--- config.mk ---
export PLATFORM = ihp-sg13g2
export DESIGN_NAME = one_hot_bus_arbiter
export DESIGN_NICKNAME = d
export VERILOG_FILES = /design/src/rtl/one_hot_bus_arbiter.sv
export SDC_FILE = /design/constraint.sdc
export NUM_CORES = 1
export LEC_CHECK = 0
export BUFFER_PORTS_ARGS = -buffer_cell sg13g2_buf_2
export CORE_UTILIZATION = 32
export CTS_CLUSTER_DIAMETER = 80
export CTS_CLUSTER_SIZE = 7
export DETAILED_ROUTE_END_ITERATION = 10
export PLACE_DENSITY = 0.6
export RECOVER_POWER = 50
export SLEW_MARGIN = 30
export SYNTH_ARGS = -nofsm -noshare
export SYNTH_HDL_FRONTEND = slang
export SYNTH_SLANG_ARGS = --single-unit
--- constraint.sdc ---
create_clock -name clk -period 2 [get_ports clk]
set_input_delay 0.4 -clock clk [delete_from_list [all_inputs] [get_ports clk]]
set_output_delay 0.4 -clock clk [all_outputs]
set_load 0.05 [all_outputs]
--- src/rtl/one_hot_bus_arbiter.sv ---
// Eight-requester round-robin arbiter driving a one-hot bus multiplexer.
// Optional grant timeout compiled in with `define ARB_TIMEOUT_EN (limit = MAX_HOLD cycles).
module one_hot_bus_arbiter #(
  parameter int unsigned BUS_SIZE = 16,
  parameter int unsigned MAX_HOLD = 16
) (
  input  logic                  clk,
  input  logic                  rst,
  input  logic [7:0]            req,
  input  logic [8*BUS_SIZE-1:0] ch_data,
  output logic [7:0]            gnt,
  output logic [7:0]            sel,
  output logic [2:0]            owner,
  output logic                  busy,
  output logic [BUS_SIZE-1:0]   bus_out,
  output logic                  timeout
);

  localparam logic [0:0] IDLE  = 1'b0;
  localparam logic [0:0] GRANT = 1'b1;

  if (MAX_HOLD < 2 || MAX_HOLD > 255) begin : g_bad_max_hold
    $error("MAX_HOLD must lie in 2..255");
  end

  logic [0:0]          state, state_nxt;
  logic [2:0]          ptr, ptr_nxt;
  logic [2:0]          owner_nxt;
  logic [7:0]          gnt_nxt;
  logic                busy_nxt;
  logic [BUS_SIZE-1:0] bus_nxt;
  logic                win_found;
  logic [2:0]          win_idx;

`ifdef ARB_TIMEOUT_EN
  localparam int unsigned HOLD_W = 8;
  logic [HOLD_W-1:0] hold_cnt, hold_nxt;
  logic              timeout_nxt;
`else
  assign timeout = 1'b0;
`endif

  assign sel = gnt;

  // Rotating-priority search: first set request at or above ptr, wrapping 7->0.
  always_comb begin
    win_found = 1'b0;
    win_idx   = ptr;
    for (int i = 0; i < 8; i++) begin
      if (!win_found && req[ptr + 3'(i)]) begin
        win_found = 1'b1;
        win_idx   = ptr + 3'(i);
      end
    end
  end

  // One-hot bus multiplexer; an empty grant yields all-zero data.
  always_comb begin
    bus_nxt = '0;
    for (int i = 0; i < 8; i++) begin
      if (gnt[i]) begin
        bus_nxt = bus_nxt | ch_data[BUS_SIZE*i +: BUS_SIZE];
      end
    end
  end

  // Next-state and registered-output logic.
  always_comb begin
    state_nxt = state;
    ptr_nxt   = ptr;
    owner_nxt = owner;
    gnt_nxt   = gnt;
    busy_nxt  = busy;
`ifdef ARB_TIMEOUT_EN
    hold_nxt    = hold_cnt;
    timeout_nxt = 1'b0;
`endif
    case (state)
      IDLE: begin
        gnt_nxt  = '0;
        busy_nxt = 1'b0;
        if (win_found) begin
          state_nxt = GRANT;
          gnt_nxt   = 8'b1 << win_idx;
          owner_nxt = win_idx;
          busy_nxt  = 1'b1;
          ptr_nxt   = win_idx + 3'd1;
`ifdef ARB_TIMEOUT_EN
          hold_nxt  = HOLD_W'(1);
`endif
        end
      end
      GRANT: begin
        if (!req[owner]) begin
          state_nxt = IDLE;
          gnt_nxt   = '0;
          busy_nxt  = 1'b0;
`ifdef ARB_TIMEOUT_EN
          hold_nxt  = '0;
        end else if (hold_cnt >= HOLD_W'(MAX_HOLD)) begin
          // Owner still requesting after the limit: force release.
          state_nxt   = IDLE;
          gnt_nxt     = '0;
          busy_nxt    = 1'b0;
          hold_nxt    = '0;
          timeout_nxt = 1'b1;
        end else begin
          hold_nxt = hold_cnt + HOLD_W'(1);
`endif
        end
      end
      default: begin
        state_nxt = IDLE;
        gnt_nxt   = '0;
        busy_nxt  = 1'b0;
      end
    endcase
  end

  always_ff @(posedge clk) begin
    if (rst) begin
      state    <= IDLE;
      ptr      <= '0;
      gnt      <= '0;
      owner    <= '0;
      busy     <= 1'b0;
      bus_out  <= '0;
`ifdef ARB_TIMEOUT_EN
      hold_cnt <= '0;
      timeout  <= 1'b0;
`endif
    end else begin
      state    <= state_nxt;
      ptr      <= ptr_nxt;
      gnt      <= gnt_nxt;
      owner    <= owner_nxt;
      busy     <= busy_nxt;
      bus_out  <= bus_nxt;
`ifdef ARB_TIMEOUT_EN
      hold_cnt <= hold_nxt;
      timeout  <= timeout_nxt;
`endif
    end
  end

endmodule

--- ihp-sg13g2_excerpts/config.mk ---
# From ihp-sg13g2/config.mk (excerpt)
# A value set with ?= is a default, which the design's own settings replace.
export DONT_USE_CELLS += \
sg13g2_lgcp_1 \
sg13g2_sighold \
sg13g2_slgcp_1 \
sg13g2_dfrbp_2
export IO_PLACER_V ?= Metal2
export IO_PLACER_H ?= Metal3
export MIN_ROUTING_LAYER    ?= Metal2
export MAX_ROUTING_LAYER    ?= Metal5
--- ihp-sg13g2_excerpts/tech.lef ---
# From ihp-sg13g2/lef/sg13g2_tech.lef (excerpt)
LAYER Metal2
  TYPE ROUTING ;
  DIRECTION VERTICAL ;
  PITCH 0.48 ;
  WIDTH 0.20 ;
END Metal2
LAYER Metal3
  TYPE ROUTING ;
  DIRECTION HORIZONTAL ;
  PITCH 0.42 ;
  WIDTH 0.20 ;
END Metal3
LAYER Metal4
  TYPE ROUTING ;
  DIRECTION VERTICAL ;
  PITCH 0.48 ;
  WIDTH 0.20 ;
END Metal4
LAYER Metal5
  TYPE ROUTING ;
  DIRECTION HORIZONTAL ;
  PITCH 0.42 ;
  WIDTH 0.20 ;
END Metal5
# From ihp-sg13g2/lef/sg13g2_stdcell.lef (excerpt)
SITE CoreSite
  CLASS CORE ;
  SIZE 0.48 BY 3.78 ;
END CoreSite
--- ihp-sg13g2_excerpts/setRC.tcl ---
# From ihp-sg13g2/setRC.tcl (excerpt)
# kohm/um and pF/um, for estimates until the routed wires are extracted.
set_layer_rc -layer Metal2 -resistance 2.53519E-03 -capacitance 1.69121E-04
set_layer_rc -layer Metal3 -resistance 1.54329E-03 -capacitance 1.82832E-04
set_layer_rc -layer Metal4 -resistance 6.31424E-04 -capacitance 1.66454E-04
set_layer_rc -layer Metal5 -resistance 6.84051E-04 -capacitance 8.57431E-05
set_wire_rc -signal -resistance 2.07259E-03 -capacitance 1.73072E-04
set_wire_rc -clock -resistance 2.48603E-03 -capacitance 1.44812E-04
--- ihp-sg13g2_excerpts/cells.lib ---
/* Parts of the Liberty data used for synthesis and timing (excerpt, values as in the source).
   Cells: for some kinds of gate, the type with the most instances after synthesis (run 1). It also
   covers part of the worst setup path after synthesis (run 1). Delay tables are given for some arcs
   of that path, cut to the rows and columns near its slews and loads. Where several tables fit an
   arc's edges, the slowest sets its delay; tables that set no delay on this path are left out.
   Other cells, attributes and tables are omitted. */
/* ihp-sg13g2/lib/sg13g2_stdcell_typ_1p20V_25C.lib */
library (sg13g2_stdcell_typ_1p20V_25C) {
  delay_model : table_lookup;
  capacitive_load_unit (1,pf);
  leakage_power_unit : "1pW";
  time_unit : "1ns";
  voltage_unit : "1V";
  input_threshold_pct_fall : 50;
  input_threshold_pct_rise : 50;
  nom_temperature : 25;
  nom_voltage : 1.2;
  output_threshold_pct_fall : 50;
  output_threshold_pct_rise : 50;
  slew_lower_threshold_pct_fall : 20;
  slew_lower_threshold_pct_rise : 20;
  slew_upper_threshold_pct_fall : 80;
  slew_upper_threshold_pct_rise : 80;
  operating_conditions (sg13g2_stdcell_typ_1p20V_25C) {
    process : 1;
    temperature : 25;
    voltage : 1.2;
  }
  lu_table_template (TIMING_DELAY_7x7ds1) {
    variable_1 : input_net_transition;
    variable_2 : total_output_net_capacitance;
  }
  cell (sg13g2_a21o_2) {
    area : 14.5152;
    pin (X) {
      direction : "output";
      function : "((A1*A2)+B1)";
      max_capacitance : 0.6;
      timing () {
        related_pin : "A2";
        timing_sense : positive_unate;
        timing_type : combinational;
        when : "!B1";
        cell_rise (TIMING_DELAY_7x7ds1) {
          index_1 ("0.0186, 0.0966, 0.174");
          index_2 ("0.001, 0.0468");
          values ( \
            "0.0900747, 0.167416", \
            "0.124156, 0.202096", \
            "0.149722, 0.229063" \
          );
        }
      }
    }
    pin (A1) {
      direction : "input";
      capacitance : 0.00289873;
      rise_capacitance : 0.00286464;
      fall_capacitance : 0.00293283;
    }
    pin (A2) {
      direction : "input";
      capacitance : 0.00289238;
      rise_capacitance : 0.00291945;
      fall_capacitance : 0.00286531;
    }
    pin (B1) {
      direction : "input";
      capacitance : 0.00274853;
      rise_capacitance : 0.00279527;
      fall_capacitance : 0.00270179;
    }
  }
  cell (sg13g2_a22oi_1) {
    area : 10.8486;
    cell_leakage_power : 138.865;
    pin (Y) {
      direction : "output";
      function : "!((A1*A2)+(B1*B2))";
      max_capacitance : 0.3;
    }
    pin (A1) {
      direction : "input";
      capacitance : 0.00310361;
      rise_capacitance : 0.00308057;
      fall_capacitance : 0.00312665;
    }
    pin (A2) {
      direction : "input";
      capacitance : 0.00309569;
      rise_capacitance : 0.00314706;
      fall_capacitance : 0.00304433;
    }
    pin (B1) {
      direction : "input";
      capacitance : 0.00303787;
      rise_capacitance : 0.00317505;
      fall_capacitance : 0.0029007;
    }
    pin (B2) {
      direction : "input";
      capacitance : 0.00301539;
      rise_capacitance : 0.00307879;
      fall_capacitance : 0.002952;
    }
  }
  cell (sg13g2_and2_1) {
    area : 9.072;
    cell_leakage_power : 137.61;
    pin (X) {
      direction : "output";
      function : "(A*B)";
      max_capacitance : 0.3;
    }
    pin (A) {
      direction : "input";
      capacitance : 0.00254256;
      rise_capacitance : 0.00254437;
      fall_capacitance : 0.00254074;
    }
    pin (B) {
      direction : "input";
      capacitance : 0.00253612;
      rise_capacitance : 0.0025895;
      fall_capacitance : 0.00248274;
    }
  }
  cell (sg13g2_and4_1) {
    area : 14.5152;
    pin (X) {
      direction : "output";
      function : "(A*B*C*D)";
      max_capacitance : 0.3;
      timing () {
        related_pin : "D";
        timing_sense : positive_unate;
        timing_type : combinational;
        cell_rise (TIMING_DELAY_7x7ds1) {
          index_1 ("0.0186, 0.0966, 0.174");
          index_2 ("0.001, 0.0234, 0.039");
          values ( \
            "0.139669, 0.222515, 0.268042", \
            "0.167619, 0.250848, 0.296248", \
            "0.188147, 0.272422, 0.317811" \
          );
        }
      }
    }
    pin (A) {
      direction : "input";
      capacitance : 0.00236977;
      rise_capacitance : 0.0023564;
      fall_capacitance : 0.00238314;
    }
    pin (B) {
      direction : "input";
      capacitance : 0.00249579;
      rise_capacitance : 0.00253026;
      fall_capacitance : 0.00246131;
    }
    pin (C) {
      direction : "input";
      capacitance : 0.00249119;
      rise_capacitance : 0.00253497;
      fall_capacitance : 0.00244741;
    }
    pin (D) {
      direction : "input";
      capacitance : 0.00249915;
      rise_capacitance : 0.00255237;
      fall_capacitance : 0.00244592;
    }
  }
  cell (sg13g2_buf_1) {
    area : 7.2576;
    cell_leakage_power : 110.317;
    pin (X) {
      direction : "output";
      function : "A";
      max_capacitance : 0.3;
    }
    pin (A) {
      direction : "input";
      capacitance : 0.00226339;
      rise_capacitance : 0.00229273;
      fall_capacitance : 0.00223405;
    }
  }
  cell (sg13g2_buf_4) {
    area : 14.5152;
    pin (X) {
      direction : "output";
      function : "A";
      max_capacitance : 1.2;
      timing () {
        related_pin : "A";
        timing_sense : positive_unate;
        timing_type : combinational;
        cell_fall (TIMING_DELAY_7x7ds1) {
          index_1 ("0.0186, 0.0966");
          index_2 ("0.001, 0.0936");
          values ( \
            "0.0624446, 0.126646", \
            "0.0998451, 0.165055" \
          );
        }
      }
    }
    pin (A) {
      direction : "input";
      capacitance : 0.00370215;
      rise_capacitance : 0.0038592;
      fall_capacitance : 0.00354511;
    }
  }
  cell (sg13g2_dfrbpq_1) {
    area : 48.9888;
    cell_leakage_power : 510.516;
    pin (Q) {
      direction : "output";
      function : "IQ";
      max_capacitance : 0.3;
    }
    pin (CLK) {
      direction : "input";
      capacitance : 0.00276968;
      rise_capacitance : 0.00296935;
      fall_capacitance : 0.00253673;
    }
    pin (D) {
      direction : "input";
      capacitance : 0.00141962;
      rise_capacitance : 0.00140953;
      fall_capacitance : 0.00142972;
    }
    pin (RESET_B) {
      direction : "input";
      capacitance : 0.00508666;
      rise_capacitance : 0.00509659;
      fall_capacitance : 0.00507838;
    }
    ff (IQ,IQN) {
      clear : "RESET_B'";
      clocked_on : "CLK";
      next_state : "D";
    }
  }
  cell (sg13g2_mux2_2) {
    area : 19.9584;
    pin (X) {
      direction : "output";
      function : "(!S*A0)+(S*A1)";
      max_capacitance : 0.6;
      timing () {
        related_pin : "A1";
        timing_sense : positive_unate;
        timing_type : combinational;
        cell_fall (TIMING_DELAY_7x7ds1) {
          index_1 ("0.0186, 0.0966");
          index_2 ("0.001, 0.0468, 0.078");
          values ( \
            "0.117097, 0.20561, 0.244723", \
            "0.1503, 0.239162, 0.278747" \
          );
        }
      }
    }
    pin (A0) {
      direction : "input";
      capacitance : 0.00277208;
      rise_capacitance : 0.00281155;
      fall_capacitance : 0.0027326;
    }
    pin (A1) {
      direction : "input";
      capacitance : 0.00287527;
      rise_capacitance : 0.00291488;
      fall_capacitance : 0.00283566;
    }
    pin (S) {
      direction : "input";
      capacitance : 0.00504218;
      rise_capacitance : 0.0050886;
      fall_capacitance : 0.00499575;
    }
  }
  cell (sg13g2_nand3_1) {
    area : 9.072;
    pin (Y) {
      direction : "output";
      function : "!(A*B*C)";
      max_capacitance : 0.3;
      timing () {
        related_pin : "B";
        timing_sense : negative_unate;
        timing_type : combinational;
        cell_fall (TIMING_DELAY_7x7ds1) {
          index_1 ("0.0186, 0.0966");
          index_2 ("0.001, 0.0234");
          values ( \
            "0.0533148, 0.188643", \
            "0.0793009, 0.223065" \
          );
        }
      }
    }
    pin (A) {
      direction : "input";
      capacitance : 0.00287977;
      rise_capacitance : 0.00291574;
      fall_capacitance : 0.0028438;
    }
    pin (B) {
      direction : "input";
      capacitance : 0.00300949;
      rise_capacitance : 0.00311491;
      fall_capacitance : 0.00290407;
    }
    pin (C) {
      direction : "input";
      capacitance : 0.00297917;
      rise_capacitance : 0.00310025;
      fall_capacitance : 0.00285809;
    }
  }
  cell (sg13g2_nor4_2) {
    area : 21.7728;
    pin (Y) {
      direction : "output";
      function : "!(A+B+C+D)";
      max_capacitance : 0.6;
      timing () {
        related_pin : "D";
        timing_sense : negative_unate;
        timing_type : combinational;
        cell_rise (TIMING_DELAY_7x7ds1) {
          index_1 ("0.0186, 0.0966, 0.174");
          index_2 ("0.001, 0.0468, 0.078");
          values ( \
            "0.0622659, 0.339914, 0.524625", \
            "0.0865372, 0.365531, 0.550956", \
            "0.10441, 0.392836, 0.578081" \
          );
        }
      }
    }
    pin (A) {
      direction : "input";
      capacitance : 0.00575888;
      rise_capacitance : 0.00569235;
      fall_capacitance : 0.0058254;
    }
    pin (B) {
      direction : "input";
      capacitance : 0.00571716;
      rise_capacitance : 0.00569981;
      fall_capacitance : 0.0057345;
    }
    pin (C) {
      direction : "input";
      capacitance : 0.00567206;
      rise_capacitance : 0.00570015;
      fall_capacitance : 0.00564397;
    }
    pin (D) {
      direction : "input";
      capacitance : 0.00553397;
      rise_capacitance : 0.00571868;
      fall_capacitance : 0.00534926;
    }
  }
}
== Word level (Yosys, flattened, before mapping) ==
Index checks and enable logic that the tools add are counted.

* $add $sub $neg: 8
* Magnitude comparators: 9
* Equal/unequal tests: 1
* Shift-type cells: 1
* Multiplexer cells: 49
* Bitwise logic cells: 8
* Reductions and logical operators: 15

{| class="wikitable"
|+ Operators by type and width
! cell !! number
|-
| 16-bit 2-to-1 mux || 8
|-
| 16-bit bitwise OR || 7
|-
| 3-bit by 4-bit < comparator with 1-bit output, second input constant || 9
|-
| 1-bit binary-select mux with 3-bit select || 9
|-
| 3-bit 2-to-1 mux || 7
|-
| 1-bit 2-to-1 mux || 20
|-
| 8-bit 2-to-1 mux || 2
|-
| 8-bit one-hot mux with 2 select lines || 1
|-
| 3-bit adder, second input constant || 4
|-
| 1-bit by 3-bit left shift with 8-bit output, first input constant || 1
|-
| 1-bit logical AND || 7
|-
| 1-bit zero test || 7
|-
| 3-bit by 1-bit adder with 3-bit output, second input constant || 2
|-
| 3-bit by 2-bit adder with 3-bit output, second input constant || 2
|-
| 1-bit one-hot mux with 2 select lines || 2
|-
| 2-bit inequality test, second input constant || 1
|-
| 2-bit AND reduction || 1
|-
| 1-bit inverter || 1
|}

* Register bits: 32
* Output and inout port bits: 37

== Logic depth before layout (Yosys ltp) ==
Gate-level depths: netlist (run 1).

* Depth in word-level cells: 27
* Mapped depth: 13
* Mapped depth without buffers: 9

== Least setup slack after synthesis (run 1) ==
OpenSTA, ideal clock, no wires.

* Path kind: input to register
* From: input port req[0]
* To: register ptr[2]
* Setup time: 0.126 ns
* Arrival: 1.774 ns
* Data required time: 1.874 ns
* Setup slack: 0.100 ns
* Stages on the path: 12
* Cells stage by stage: buf_4 -> mux2_2 -> mux4_1 -> nor4_2 -> and4_1 -> buf_8 -> nand2b_1 -> a22oi_1 -> xnor2_1 -> buf_2 -> a21o_2 -> nand3_1

* Cells in the longest elaborated chain, start to end: 25

{| class="wikitable"
|+ Ends and longest elaborated chain
! item !! RTL line !! RTL
|-
| from (decl) || 9 || <nowiki>input logic [7:0] req,</nowiki>
|-
| 1-bit binary-select mux with 3-bit select || 50 || <nowiki>if (!win_found && req[ptr + 3'(i)]) begin</nowiki>
|-
| 1-bit 2-to-1 mux (implied by the code) || 50 ||
|-
| 1-bit 2-to-1 mux || 50 ||
|-
| 1-bit zero test || 50 ||
|-
| 1-bit logical AND || 50 ||
|-
| 1-bit 2-to-1 mux || 50 ||
|-
| 1-bit zero test || 50 ||
|-
| 1-bit logical AND || 50 ||
|-
| (+9 left out) || n/a ||
|-
| 1-bit 2-to-1 mux || 50 ||
|-
| 1-bit zero test || 50 ||
|-
| 1-bit logical AND || 50 ||
|-
| 1-bit 2-to-1 mux || 50 ||
|-
| 1-bit zero test || 50 ||
|-
| 1-bit logical AND || 50 ||
|-
| 3-bit 2-to-1 mux / 1-bit 2-to-1 mux (equally long branches) || 50 ||
|-
| 3-bit by 1-bit adder with 3-bit output / 2-bit AND reduction (equally long branches) || n/a ||
|-
| to (signal assigned) || 134 || <nowiki>ptr <= ptr_nxt;</nowiki>
|-
| to (decl) || 27 || <nowiki>logic [2:0] ptr, ptr_nxt;</nowiki>
|}

Parallel ways exist; a longest one is shown, timed or not. The select of a mux whose other input is x is not followed.
A chain may end at the register's enable or synchronous reset.

== Final worst setup path (run 1) ==
* From: register ptr[0]
* To: register ptr[1]

* Cells in the longest elaborated chain, start to end: 25

{| class="wikitable"
|+ Ends and longest elaborated chain
! item
|-
| parallel branches: the longest is 25 deep, another holds 3-bit by 1-bit adder with 3-bit output
|}

Parallel ways; which one is timed is not known. The select of a mux whose other input is x is not followed.

== The excerpt's cells in the synthesized netlist (run 1) ==
{| class="wikitable"
|+ Instances and area
! cell type !! number !! total area (µm²)
|-
| a22oi_1 || 78 || 846.2
|-
| buf_1 || 33 || 239.5
|-
| dfrbpq_1 || 32 || 1,567.6
|-
| and2_1 || 28 || 254.0
|-
| nand3_1 || 12 || 108.9
|-
| buf_4 || 8 || 116.1
|-
| and4_1 || 2 || 29.0
|-
| nor4_2 || 1 || 21.8
|-
| mux2_2 || 1 || 20.0
|-
| a21o_2 || 1 || 14.5
|-
| other types (29) || 183 || 2,177.3
|-
| total || 379 || 5,394.9
|}

== Worst setup path after synthesis (run 1), arc by arc ==
OpenSTA, ideal clock, no wires.

* Path kind: input to register
* Arrival at the input port: 0.4000 ns

{| class="wikitable"
|+ Arc by arc
! cell type !! arc !! edges !! slew at the input (ns) !! fanout !! output load (pF) !! arc delay (ns)
|-
| buf_4 || A -> X || fall -> fall || 0.0000 || 9 || 0.0254 || 0.0704
|-
| mux2_2 || A1 -> X || fall -> fall || 0.0336 || 5 || 0.0135 || 0.1477
|-
| mux4_1 || A3 -> X || fall -> fall || 0.0524 || 2 || 0.0086 || 0.2125
|-
| nor4_2 || D -> Y || fall -> rise || 0.0557 || 1 || 0.0026 || 0.0832
|-
| and4_1 || D -> X || rise -> rise || 0.0874 || 1 || 0.0087 || 0.1930
|-
| buf_8 || A -> X || rise -> rise || 0.0626 || 6 || 0.0214 || 0.0853
|-
| nand2b_1 || B -> Y || rise -> fall || 0.0262 || 1 || 0.0029 || 0.0483
|-
| a22oi_1 || B1 -> Y || fall -> rise || 0.0335 || 2 || 0.0102 || 0.1177
|-
| xnor2_1 || B -> Y || rise -> rise || 0.1256 || 1 || 0.0027 || 0.1134
|-
| buf_2 || A -> X || rise -> rise || 0.0702 || 10 || 0.0304 || 0.1263
|-
| a21o_2 || A2 -> X || rise -> rise || 0.0732 || 1 || 0.0031 || 0.1175
|-
| nand3_1 || B -> Y || rise -> fall || 0.0267 || 1 || 0.0014 || 0.0586
|}

* Arrival: 1.7739 ns
* Data required time: 1.8741 ns
* Setup slack: 0.1002 ns

==> qor.yml, run 1 <==
layout:
  drive_gt1_share_pct: 28.7
  final_cells: 651
  final_util_pct: 47.4
  antennaDiodeCount: 0
  layout.nets: 791
  syn2layout_area_growth_pct: 41.9
floorplan:
  start_util_pct: 33.4
  ioPinCount: 175
  std_cell_rows: 33
  tapCellCount: 0
  die_x_um: 165
  core_area_um2: 16200
  die_h_um: 165
  dieArea_um2: 27200
run:
  cap_violations: 0
synthesis:
  ys_ff_latch: 32
  syn_area_um2: 5400
  synth_top_area_share_pct: 29.1
  synthFlopType: "dfrbpq_1"
  synth_top_area_cell: "dfrbpq_1"
  synth.top_cells.by_area: "dfrbpq_1 (29%), a22oi_1 (16%), mux4_1 (5.7%), mux2_1 (5.4%), and2_1 (4.7%)"
  ys_seq_area_share_pct: 29.1
  yosysWarnings: 1
  synth_most_common_cell: "a22oi_1"
  ys_top_cells_by_count: "a22oi_1 (78), buf_1 (33), dfrbpq_1 (32), and2_1 (28), nand2_1 (23)"
  synth_cells: 379
  yosysUniqueCellTypes: 39
  synth_area_per_cell_um2: 14.2
pwr:
  powerDensity_nw_per_um2: 549
  leakage_nw: 573
  ir_worst_vdd_v: 0.0205
clock_tree:
  clk_path_buf_depth: 2
  hold_buffers: 0
  htree_num_levels: 3
  tritoncts: "done"
  clk_pin_slew_ps: 40
  numCtsBuffers: 9
  cts_sinks: 32
  clk_latency_ps: 220
  cts-root-buf: "buf_4"
route:
  drt-wirelength-per-cell_um: 28.3
  firstDrtPassIters: 5
  routed_via_density: 6.06
  metal3_length_um: 9130
  dr_wl_metal4_um: 827
  num_vias: 3948
  drtAntennaViolNets: 0
  wl_metal2_um: 8460
  wl_um: 18400
  drc: 0
  first_iter_violations: 295
grt:
  grt_max_degree: 9
  grt_pass1_wl_um: 26600
  antenna_found_initial: 0
  grt_usage_pct: 8.63
  grt_pass1_vias: 3896
  grt_overflow: 0
placement:
  hpwlAfterDp_um: 15700
  numPortBuffers: 173
  finalWeightedCongestion: 0.506
  placedCellCount: 634
  dp_slack_ps: -107
worst_setup_path:
  start_kind: "flop"
  crit_arrival_ps: 2010
  crit_path_end_kind: "flop"
  reg2reg_depth: 12
  worstPathCellList: "buf_8 > buf_2 > nor2b_1 > a22oi_1 > and3_1 > o21ai_1 > a22oi_1 > xnor2_1 > buf_1 > xnor2_1 > nor2_1 > mux2_1"
  worstPathRequired_ps: 2110
  critPathMaxStageDelay_ps: 280
  crit_cells: 12
  critPathSlowestCell: "nor2b_1"
  cpLargestDelayFamily: "simple AND/OR/NAND/NOR gates"
  critPathBufInv: 3
  path_max_fanout: 8
  path_class: "reg -> reg"
sta:
  whs_ps: 332
  setup_slack_ps: 94.4
  slew_viol_final: 0
  fanout_violations: 0
  hold_violations: 0
  finalSetupViolations: 0
  period_share_pct: 95.3
  period_minus_slack_ps: 1910
  maxSlewHeadroom_pct: 85.9
  fmax_mhz: 525
  tightest_slew_ps: 354
  tns_ps: 0
  skew_ps: 6.10
outcome:
  outcome: "finished clean"
min_path:
  holdPathStages: 2
  holdCritPathClass: "reg -> reg"
## path summary, 6_finish.rpt
kind	from	end	slack [ps]
min reg2reg	gnt[6]	gnt[6]	330
max	ptr[0]	ptr[1]	90
max reg2reg	ptr[0]	ptr[1]	90
min	gnt[6]	gnt[6]	330
## flip-flops by register name (all words and copies together), names as in the netlist
| signal | count |
|---|---|
| bus_out | 16 |
| busy | 1 |
| gnt | 8 |
| owner | 3 |
| ptr | 3 |
| state | 1 |
## placed cells by master (no fill, tap or decap), types with 10 or more instances in the layout
cell type | Yosys | routed
buf_2 | 5 | 156
buf_1 | 33 | 120
a22oi_1 | 78 | 78
tiehi | 1 | 32
dfrbpq_1 | 32 | 29
and2_1 | 28 | 28
nand2_1 | 23 | 23
nand4_1 | 21 | 21
mux2_1 | 16 | 16
nor2_1 | 12 | 12
o21ai_1 | 12 | 12
nand3_1 | 12 | 12
buf_4 | 8 | 12
a21oi_1 | 11 | 11
nand2b_1 | 10 | 10
## what timing repair did
| action | in CTS | in global routing |
|---|---|---|
| cloned | 0 | 0 |
| resized for setup | 2 | 9 |
| setup buffers | 0 | 8 |
| pin swaps | 1 | 5 |
| endpoints found under the setup margin | 13 | 13 |
## worst register-to-register path: stages, from the launching register on
cell and delay [ps]:
dfrbpq_2 210, buf_8 80, buf_2 120, nor2b_1 280, a22oi_1 170, and3_1 130
o21ai_1 110, a22oi_1 110, xnor2_1 130, buf_1 90, xnor2_1 90, nor2_1 90
mux2_1 180
## where the power goes
group          internal [mW]  switching [mW]  total, mW
combinational           1.11            1.48       2.59
clock                  0.164           0.152      0.317
sequential              1.19           0.107       1.30
## layout make-up
cell class	count	area (µm²)
Clock buffer	9	131
Fill cell	1004	8500
Inverter	10	58.1
Multi-Input combinational cell	284	3240
Sequential cell	32	1570
Tie cell	33	240
Timing Repair Buffer	283	2420
## per-stage QoR
stage	instance area [µm²]	power, mW
after floorplan	5620	2.99
after global placement	7470	3.82
after detailed placement	7470	3.82
after CTS	7610	4.16
after global routing	7660	4.47
final	7660	4.20
## kinds of logic after synthesis
logic type             after synthesis  share of synthesized area (%)
flip-flops                          32                           29.1
other                                2                          0.269
multiplexers                        25                           11.4
XOR/XNOR                             4                           1.08
AND/OR/NAND/NOR                    143                           24.8
AO/OA/AOI/OAI                      112                           22.3
buffers and inverters               61                           11.1
## layer usage
| metal | global-route usage [%] | part of all wire (%) |
|---|---|---|
| Metal4 | 0.202 | 4.5 |
| Metal3 | 14.5 | 50 |
| Metal2 | 20.4 | 46 |
| Metal5 | 0 | 0 |
Note: power is estimated with default switching activity, not from simulation.
==> run 2, diff against run 1 <==
--- a/config.mk
+++ b/config.mk
@@ -5,12 +5,13 @@
 export SDC_FILE = /design/constraint.sdc
 export NUM_CORES = 1
 export LEC_CHECK = 0
+export ABC_AREA = 1
 export BUFFER_PORTS_ARGS = -buffer_cell sg13g2_buf_2
 export CORE_UTILIZATION = 32
 export CTS_CLUSTER_DIAMETER = 80
 export CTS_CLUSTER_SIZE = 7
 export DETAILED_ROUTE_END_ITERATION = 10
-export PLACE_DENSITY = 0.6
+export PLACE_DENSITY = 0.61
 export RECOVER_POWER = 50
 export SLEW_MARGIN = 30
 export SYNTH_ARGS = -nofsm -noshare
==> qor.yml, run 2 <==
grt:
  grt_pass1_wl_um: 24800
  grt_overflow: 0
  grt_pass1_vias: 3496
  grt_usage_pct: 8.53
  antenna_found_initial: 0
  grt_max_degree: 9
pwr:
  ir_worst_vdd_v: 0.00714
  power_mw: 4.42
  leakage_nw: 524
  powerDensity_nw_per_um2: 617
clock_tree:
  htree_num_levels: 3
  clk_pin_slew_ps: 40
  hold_buffers: 0
  clk_path_buf_depth: 2
  cts-root-buf: "buf_4"
  numCtsBuffers: 9
  tritoncts: "done"
  cts_sinks: 32
  clk_latency_ps: 230
route:
  drtAntennaViolNets: 0
  dr_wl_metal4_um: 621
  routed_via_density: 5.50
  wl_um: 17200
  num_vias: 3721
  drt-wirelength-per-cell_um: 25.4
  drc: 0
  first_iter_violations: 171
  firstDrtPassIters: 4
  wl_metal2_um: 8390
  metal3_length_um: 8180
synthesis:
  synth.top_cells.by_area: "dfrbpq_1 (31%), nand2_1 (18%), a221oi_1 (9.2%), a21oi_1 (7.3%), o21ai_1 (7.0%)"
  synthFlopType: "dfrbpq_1"
  ys_ff_latch: 32
  yosys-mux-area-fraction_pct: 0
  synth_top_area_share_pct: 30.9
  synth_comb_area_leader: "simple AND/OR/NAND/NOR gates"
  synth_top_area_cell: "dfrbpq_1"
  syn_area_um2: 5070
  synth_most_common_cell: "nand2_1"
  synth_area_per_cell_um2: 11.5
  yosysUniqueCellTypes: 29
  synth_compound_area_share_pct: 24.3
  ys_top_cells_by_count: "nand2_1 (129), inv_1 (64), a21oi_1 (41), o21ai_1 (39)"
  yosysWarnings: 1
  ys_seq_area_share_pct: 30.9
  synth_cells: 441
  yosys.area_share.simple_pct: 30.9
  synth_xor_area_share_pct: 1.15
floorplan:
  std_cell_rows: 32
  die_x_um: 161
  tapCellCount: 0
  dieArea_um2: 25900
  start_util_pct: 33.4
  core_area_um2: 15200
  die_h_um: 161
  ioPinCount: 175
min_path:
  holdPathStages: 2
  holdCritPathClass: "reg -> reg"
  hp-start: "busy"
  worst_hold_path.endpoint: "busy"
worst_setup_path:
  r2r_end: "gnt[7]"
  crit_path_end_kind: "flop"
  r2r-start: "ptr[0]"
  worstPathRequired_ps: 2100
  reg2reg_depth: 17
  crit_arrival_ps: 1970
  start_kind: "flop"
  path_class: "reg -> reg"
  path_max_fanout: 8
  reg2reg_slack_ps: 130
layout:
  layout.nets: 816
  final_cell_mix: "buf_2 (153), nand2_1 (119), buf_1 (64)"
  largest_reg_flops: 16
  regMostFlops: "bus_out"
  largest_registers: "bus_out: 16 flops, gnt: 8 flops"
  layout_commonest_cell: "buf_2"
  fillers: 1008
  multiInputGateArea_um2: 2910
  final_util_pct: 47.3
  syn2layout_area_growth_pct: 41.3
  drive_gt1_share_pct: 30.8
  seq_area_um2: 1570
  antennaDiodeCount: 0
sta:
  period_minus_slack_ps: 1870
  maxSlewHeadroom_pct: 89.3
  period_share_pct: 93.5
  rsz0062_at_grt: "yes"
  hold_violations: 0
  slew_viol_final: 0
  fmax_mhz: 535
  fanout_violations: 0
  tightest_slew_ps: 267
  skew_ps: 9.17
  finalSetupViolations: 0
placement:
  finalWeightedCongestion: 0.558
  numPortBuffers: 173
  hpwlAfterDp_um: 14600
outcome:
  outcome: "finished clean"
run:
  cap_violations: 0
[run 2: layout make-up]
| cell class | count | share of cell area (%) |
|---|---|---|
| Clock buffer | 9 | 1.82 |
| Inverter | 66 | 5.19 |
| Multi-Input combinational cell | 315 | 40.6 |
| Sequential cell | 32 | 21.9 |
| Tie cell | 33 | 3.34 |
| Timing Repair Buffer | 221 | 27.1 |
[run 2: how the worst max path moves through the flow]
stage                 from  endpoint
global placement    ptr[1]    gnt[7]
global route        ptr[0]    ptr[2]
detailed placement  req[3]    gnt[7]
CTS                 ptr[1]    gnt[7]
finish              ptr[0]    gnt[7]
floorplan           req[7]    gnt[7]
[run 2: power breakdown]
part           switching, mW  total (mW)  internal [mW]
sequential             0.113        1.33           1.21
clock                  0.161       0.326          0.164
combinational           1.82        2.77          0.942
[run 2: what timing repair did]
action,CTS,global route
pin swaps,1,16
cloned,0,0
setup buffers,3,17
resized for setup,0,28
setup endpoints to repair,1,14
[run 2: cells by family (layout without fill, tap and decap cells)]
logic type,Yosys count,count (layout)
other,2,33
buffers and inverters,92,296
flip-flops,32,32
AO/OA/AOI/OAI,115,115
XOR/XNOR,4,4
AND/OR/NAND/NOR,196,196
[run 2: through the flow]
| step | std cells | setup WS [ps] | hold slack (ps) | setup TNS [ps] | cell area [µm²] |
|---|---|---|---|---|---|
| global placement | 647 | -3.04 | 309 | -3.04 | 6800 |
| floorplan | 472 | 341 | 352 | 0 | 5290 |
| global route | 676 | -52.5 | 337 | -356 | 7160 |
| CTS | 659 | 7.55 | 326 | 0 | 6950 |
| finish | 676 | 131 | 314 | 0 | 7160 |
| detailed placement | 647 | -25.4 | 315 | -38.4 | 6800 |
[run 2: critical path, cell delays in order (launching register included)]
cell      delay (ps)
dfrbpq_2         240
buf_8            100
buf_8             80
nand2_1           50
nand3_1          100
nand3_1          100
nand2_2           90
nor3_2           140
nand2_2           90
nor2b_2           80
nand3_1          110
buf_1             90
nor2b_1           70
nand2_2           60
nand2_2           90
nor2_2            90
nand2_2           70
a21oi_1           80
[run 2: routing by layer]
| metal | vias up | GRT usage [%] | share of wire (%) |
|---|---|---|---|
| Metal1 | 1923 | - | - |
| Metal2 | 1688 | 20.2 | 49 |
| Metal3 | 107 | 14.5 | 48 |
| Metal4 | 3 | 0 | 3.6 |
| Metal5 | - | 0 | 0.035 |
==> run 3, diff against run 2 <==
--- a/config.mk
+++ b/config.mk
@@ -7,11 +7,13 @@
 export LEC_CHECK = 0
 export ABC_AREA = 1
 export BUFFER_PORTS_ARGS = -buffer_cell sg13g2_buf_2
-export CORE_UTILIZATION = 32
+export CELL_PAD_IN_SITES_DETAIL_PLACEMENT = 1
+export CELL_PAD_IN_SITES_GLOBAL_PLACEMENT = 1
+export CORE_UTILIZATION = 30
 export CTS_CLUSTER_DIAMETER = 80
 export CTS_CLUSTER_SIZE = 7
 export DETAILED_ROUTE_END_ITERATION = 10
-export PLACE_DENSITY = 0.61
+export PLACE_DENSITY = 0.79
 export RECOVER_POWER = 50
 export SLEW_MARGIN = 30
 export SYNTH_ARGS = -nofsm -noshare
==> constraint.sdc (replaced) <==
create_clock -name clk -period 2 [get_ports clk]
set_input_delay 0 -clock clk [delete_from_list [all_inputs] [get_ports clk]]
set_output_delay 0 -clock clk [all_outputs]
set_load 0.05 [all_outputs]
==> qor.yml, run 3 (synthesized netlist as in run 2, its figures left out) <==
outcome:
  outcome: "finished clean"
layout:
  regMostFlops: "bus_out"
  drive_gt1_share_pct: 33.0
  largest_reg_flops: 16
  seq_area_um2: 1570
  layout.nets: 824
  final_cell_mix: "buf_2 (149), nand2_1 (108), buf_1 (73)"
  fillers: 1354
  final_area_um2: 7310
  largest_registers: "bus_out: 16 flops, gnt: 8 flops"
  syn2layout_area_growth_pct: 44.2
  layout_commonest_cell: "buf_2"
  final_util_pct: 43.9
  multiInputGateArea_um2: 2990
  final_cells: 684
  antennaDiodeCount: 0
grt:
  grt_pass1_wl_um: 27500
  grt_overflow: 0
  antenna_found_initial: 0
  grt_pass1_vias: 3745
  grt_usage_pct: 9.10
  grt_max_degree: 9
sta:
  tightest_slew_ps: 281
  skew_ps: 6.31
  setup_slack_ps: 4.80
  whs_ps: 9.64
  slew_viol_final: 0
  maxSlewHeadroom_pct: 88.8
  tns_ps: 0
  period_share_pct: 99.8
  hold_violations: 0
  fmax_mhz: 501
  finalSetupViolations: 0
  period_minus_slack_ps: 2000
  fanout_violations: 0
floorplan:
  die_x_um: 165
  ioPinCount: 175
  start_util_pct: 30.4
  dieArea_um2: 27200
  tapCellCount: 0
  std_cell_rows: 34
  core_area_um2: 16700
  die_h_um: 165
pwr:
  powerDensity_nw_per_um2: 637
  power_mw: 4.66
  ir_worst_vdd_v: 0.0150
  leakage_nw: 538
worst_setup_path:
  crit_cells: 18
  worst_path_most_repeated_cell: "nand2_2"
  crit_start: "ptr[0]"
  start_kind: "flop"
  cpLargestDelayFamily: "simple AND/OR/NAND/NOR gates"
  crit_arrival_ps: 2090
  reg2reg_slack_ps: 5
  critical_path.endpoint: "owner[1]"
  critPathMaxStageDelay_ps: 230
  path_class: "reg -> reg"
  r2r_end: "owner[1]"
  critPathSlowestCell: "dfrbpq_2"
  crit_path_end_kind: "flop"
  worstPathRequired_ps: 2100
  path_max_fanout: 5
  r2r-start: "ptr[0]"
  reg2reg_depth: 18
  critPathBufInv: 5
  worstPathCellList: "buf_1 > xnor2_1 > buf_1 > nand2_1 > nand2_2 > nor2_2 > nor2_2 > nand2_2 > inv_2 > nand2_2 > nor2b_2 > nand3_1 > nor2b_2 > nand2_2 > nand2_2 > buf_1 > buf_1 > a21oi_1"
route:
  first_iter_violations: 270
  top_layer_used: "Metal4"
  drc: 0
  routed_via_density: 5.67
  drtAntennaViolNets: 0
  dr_wl_metal4_um: 948
  drt-wirelength-per-cell_um: 29.2
  wl_metal2_um: 10700
  num_vias: 3879
  metal3_length_um: 8250
  firstDrtPassIters: 4
  wl_um: 19900
placement:
  placedCellCount: 647
  finalWeightedCongestion: 0.479
  dp_slack_ps: -15.5
  dpl_cell_area_um2: 6800
  hpwlAfterDp_um: 16500
  numPortBuffers: 173
clock_tree:
  cts-root-buf: "buf_4"
  clk_path_buf_depth: 2
  cts_sinks: 32
  htree_num_levels: 3
  clk_pin_slew_ps: 40
  clk_latency_ps: 220
  tritoncts: "done"
  numCtsBuffers: 9
min_path:
  holdCritPathClass: "in -> reg"
  holdPathStages: 3
run:
  cap_violations: 0
==> run 3: worst min-delay path by stage <==
stage,endpoint,from
after floorplan,owner[1],rst
after global placement,busy,rst
after detailed placement,busy,rst
after CTS,bus_out[7],ch_data[119]
after global routing,bus_out[13],ch_data[77]
final,bus_out[13],ch_data[77]
==> run 3: worst reg2reg max path: cells and delay by family (launching register included) <==
kind,cells,stage delay (ps)
buffers and inverters,5,460
AO/OA/AOI/OAI,1,80
XOR/XNOR,1,160
AND/OR/NAND/NOR,11,950
flip-flops,1,230
==> run 3: metal layers <==
| layer | vias up | track usage [%] |
|---|---|---|
| Metal3 | 120 | 13.8 |
| Metal1 | 1929 | - |
| Metal4 | 0 | 0.508 |
| Metal5 | - | 0 |
| Metal2 | 1830 | 23.1 |
==> run 3: layout make-up <==
type	count	area share, %
repair buffers	229	27.4
multi-input cells	315	40.9
flip-flops and latches	32	21.5
tie cells	33	3.28
inverters	66	5.09
clock buffers	9	1.79
==> run 3: what timing repair did <==
action / CTS / global route
pin swaps: 3 / 18
endpoints found under the setup margin: 3 / 14
hold buffers: 1 / 1
gates resized for setup: 3 / 48
setup buffers: 4 / 22
hold endpoints to repair: 3 / 1
==> run 3: power breakdown <==
| part | total (mW) | switching [mW] | internal, mW |
|---|---|---|---|
| clock | 0.326 | 0.161 | 0.164 |
| sequential | 1.35 | 0.131 | 1.22 |
| combinational | 2.99 | 1.97 | 1.01 |
| total | 4.66 | 2.27 | 2.39 |
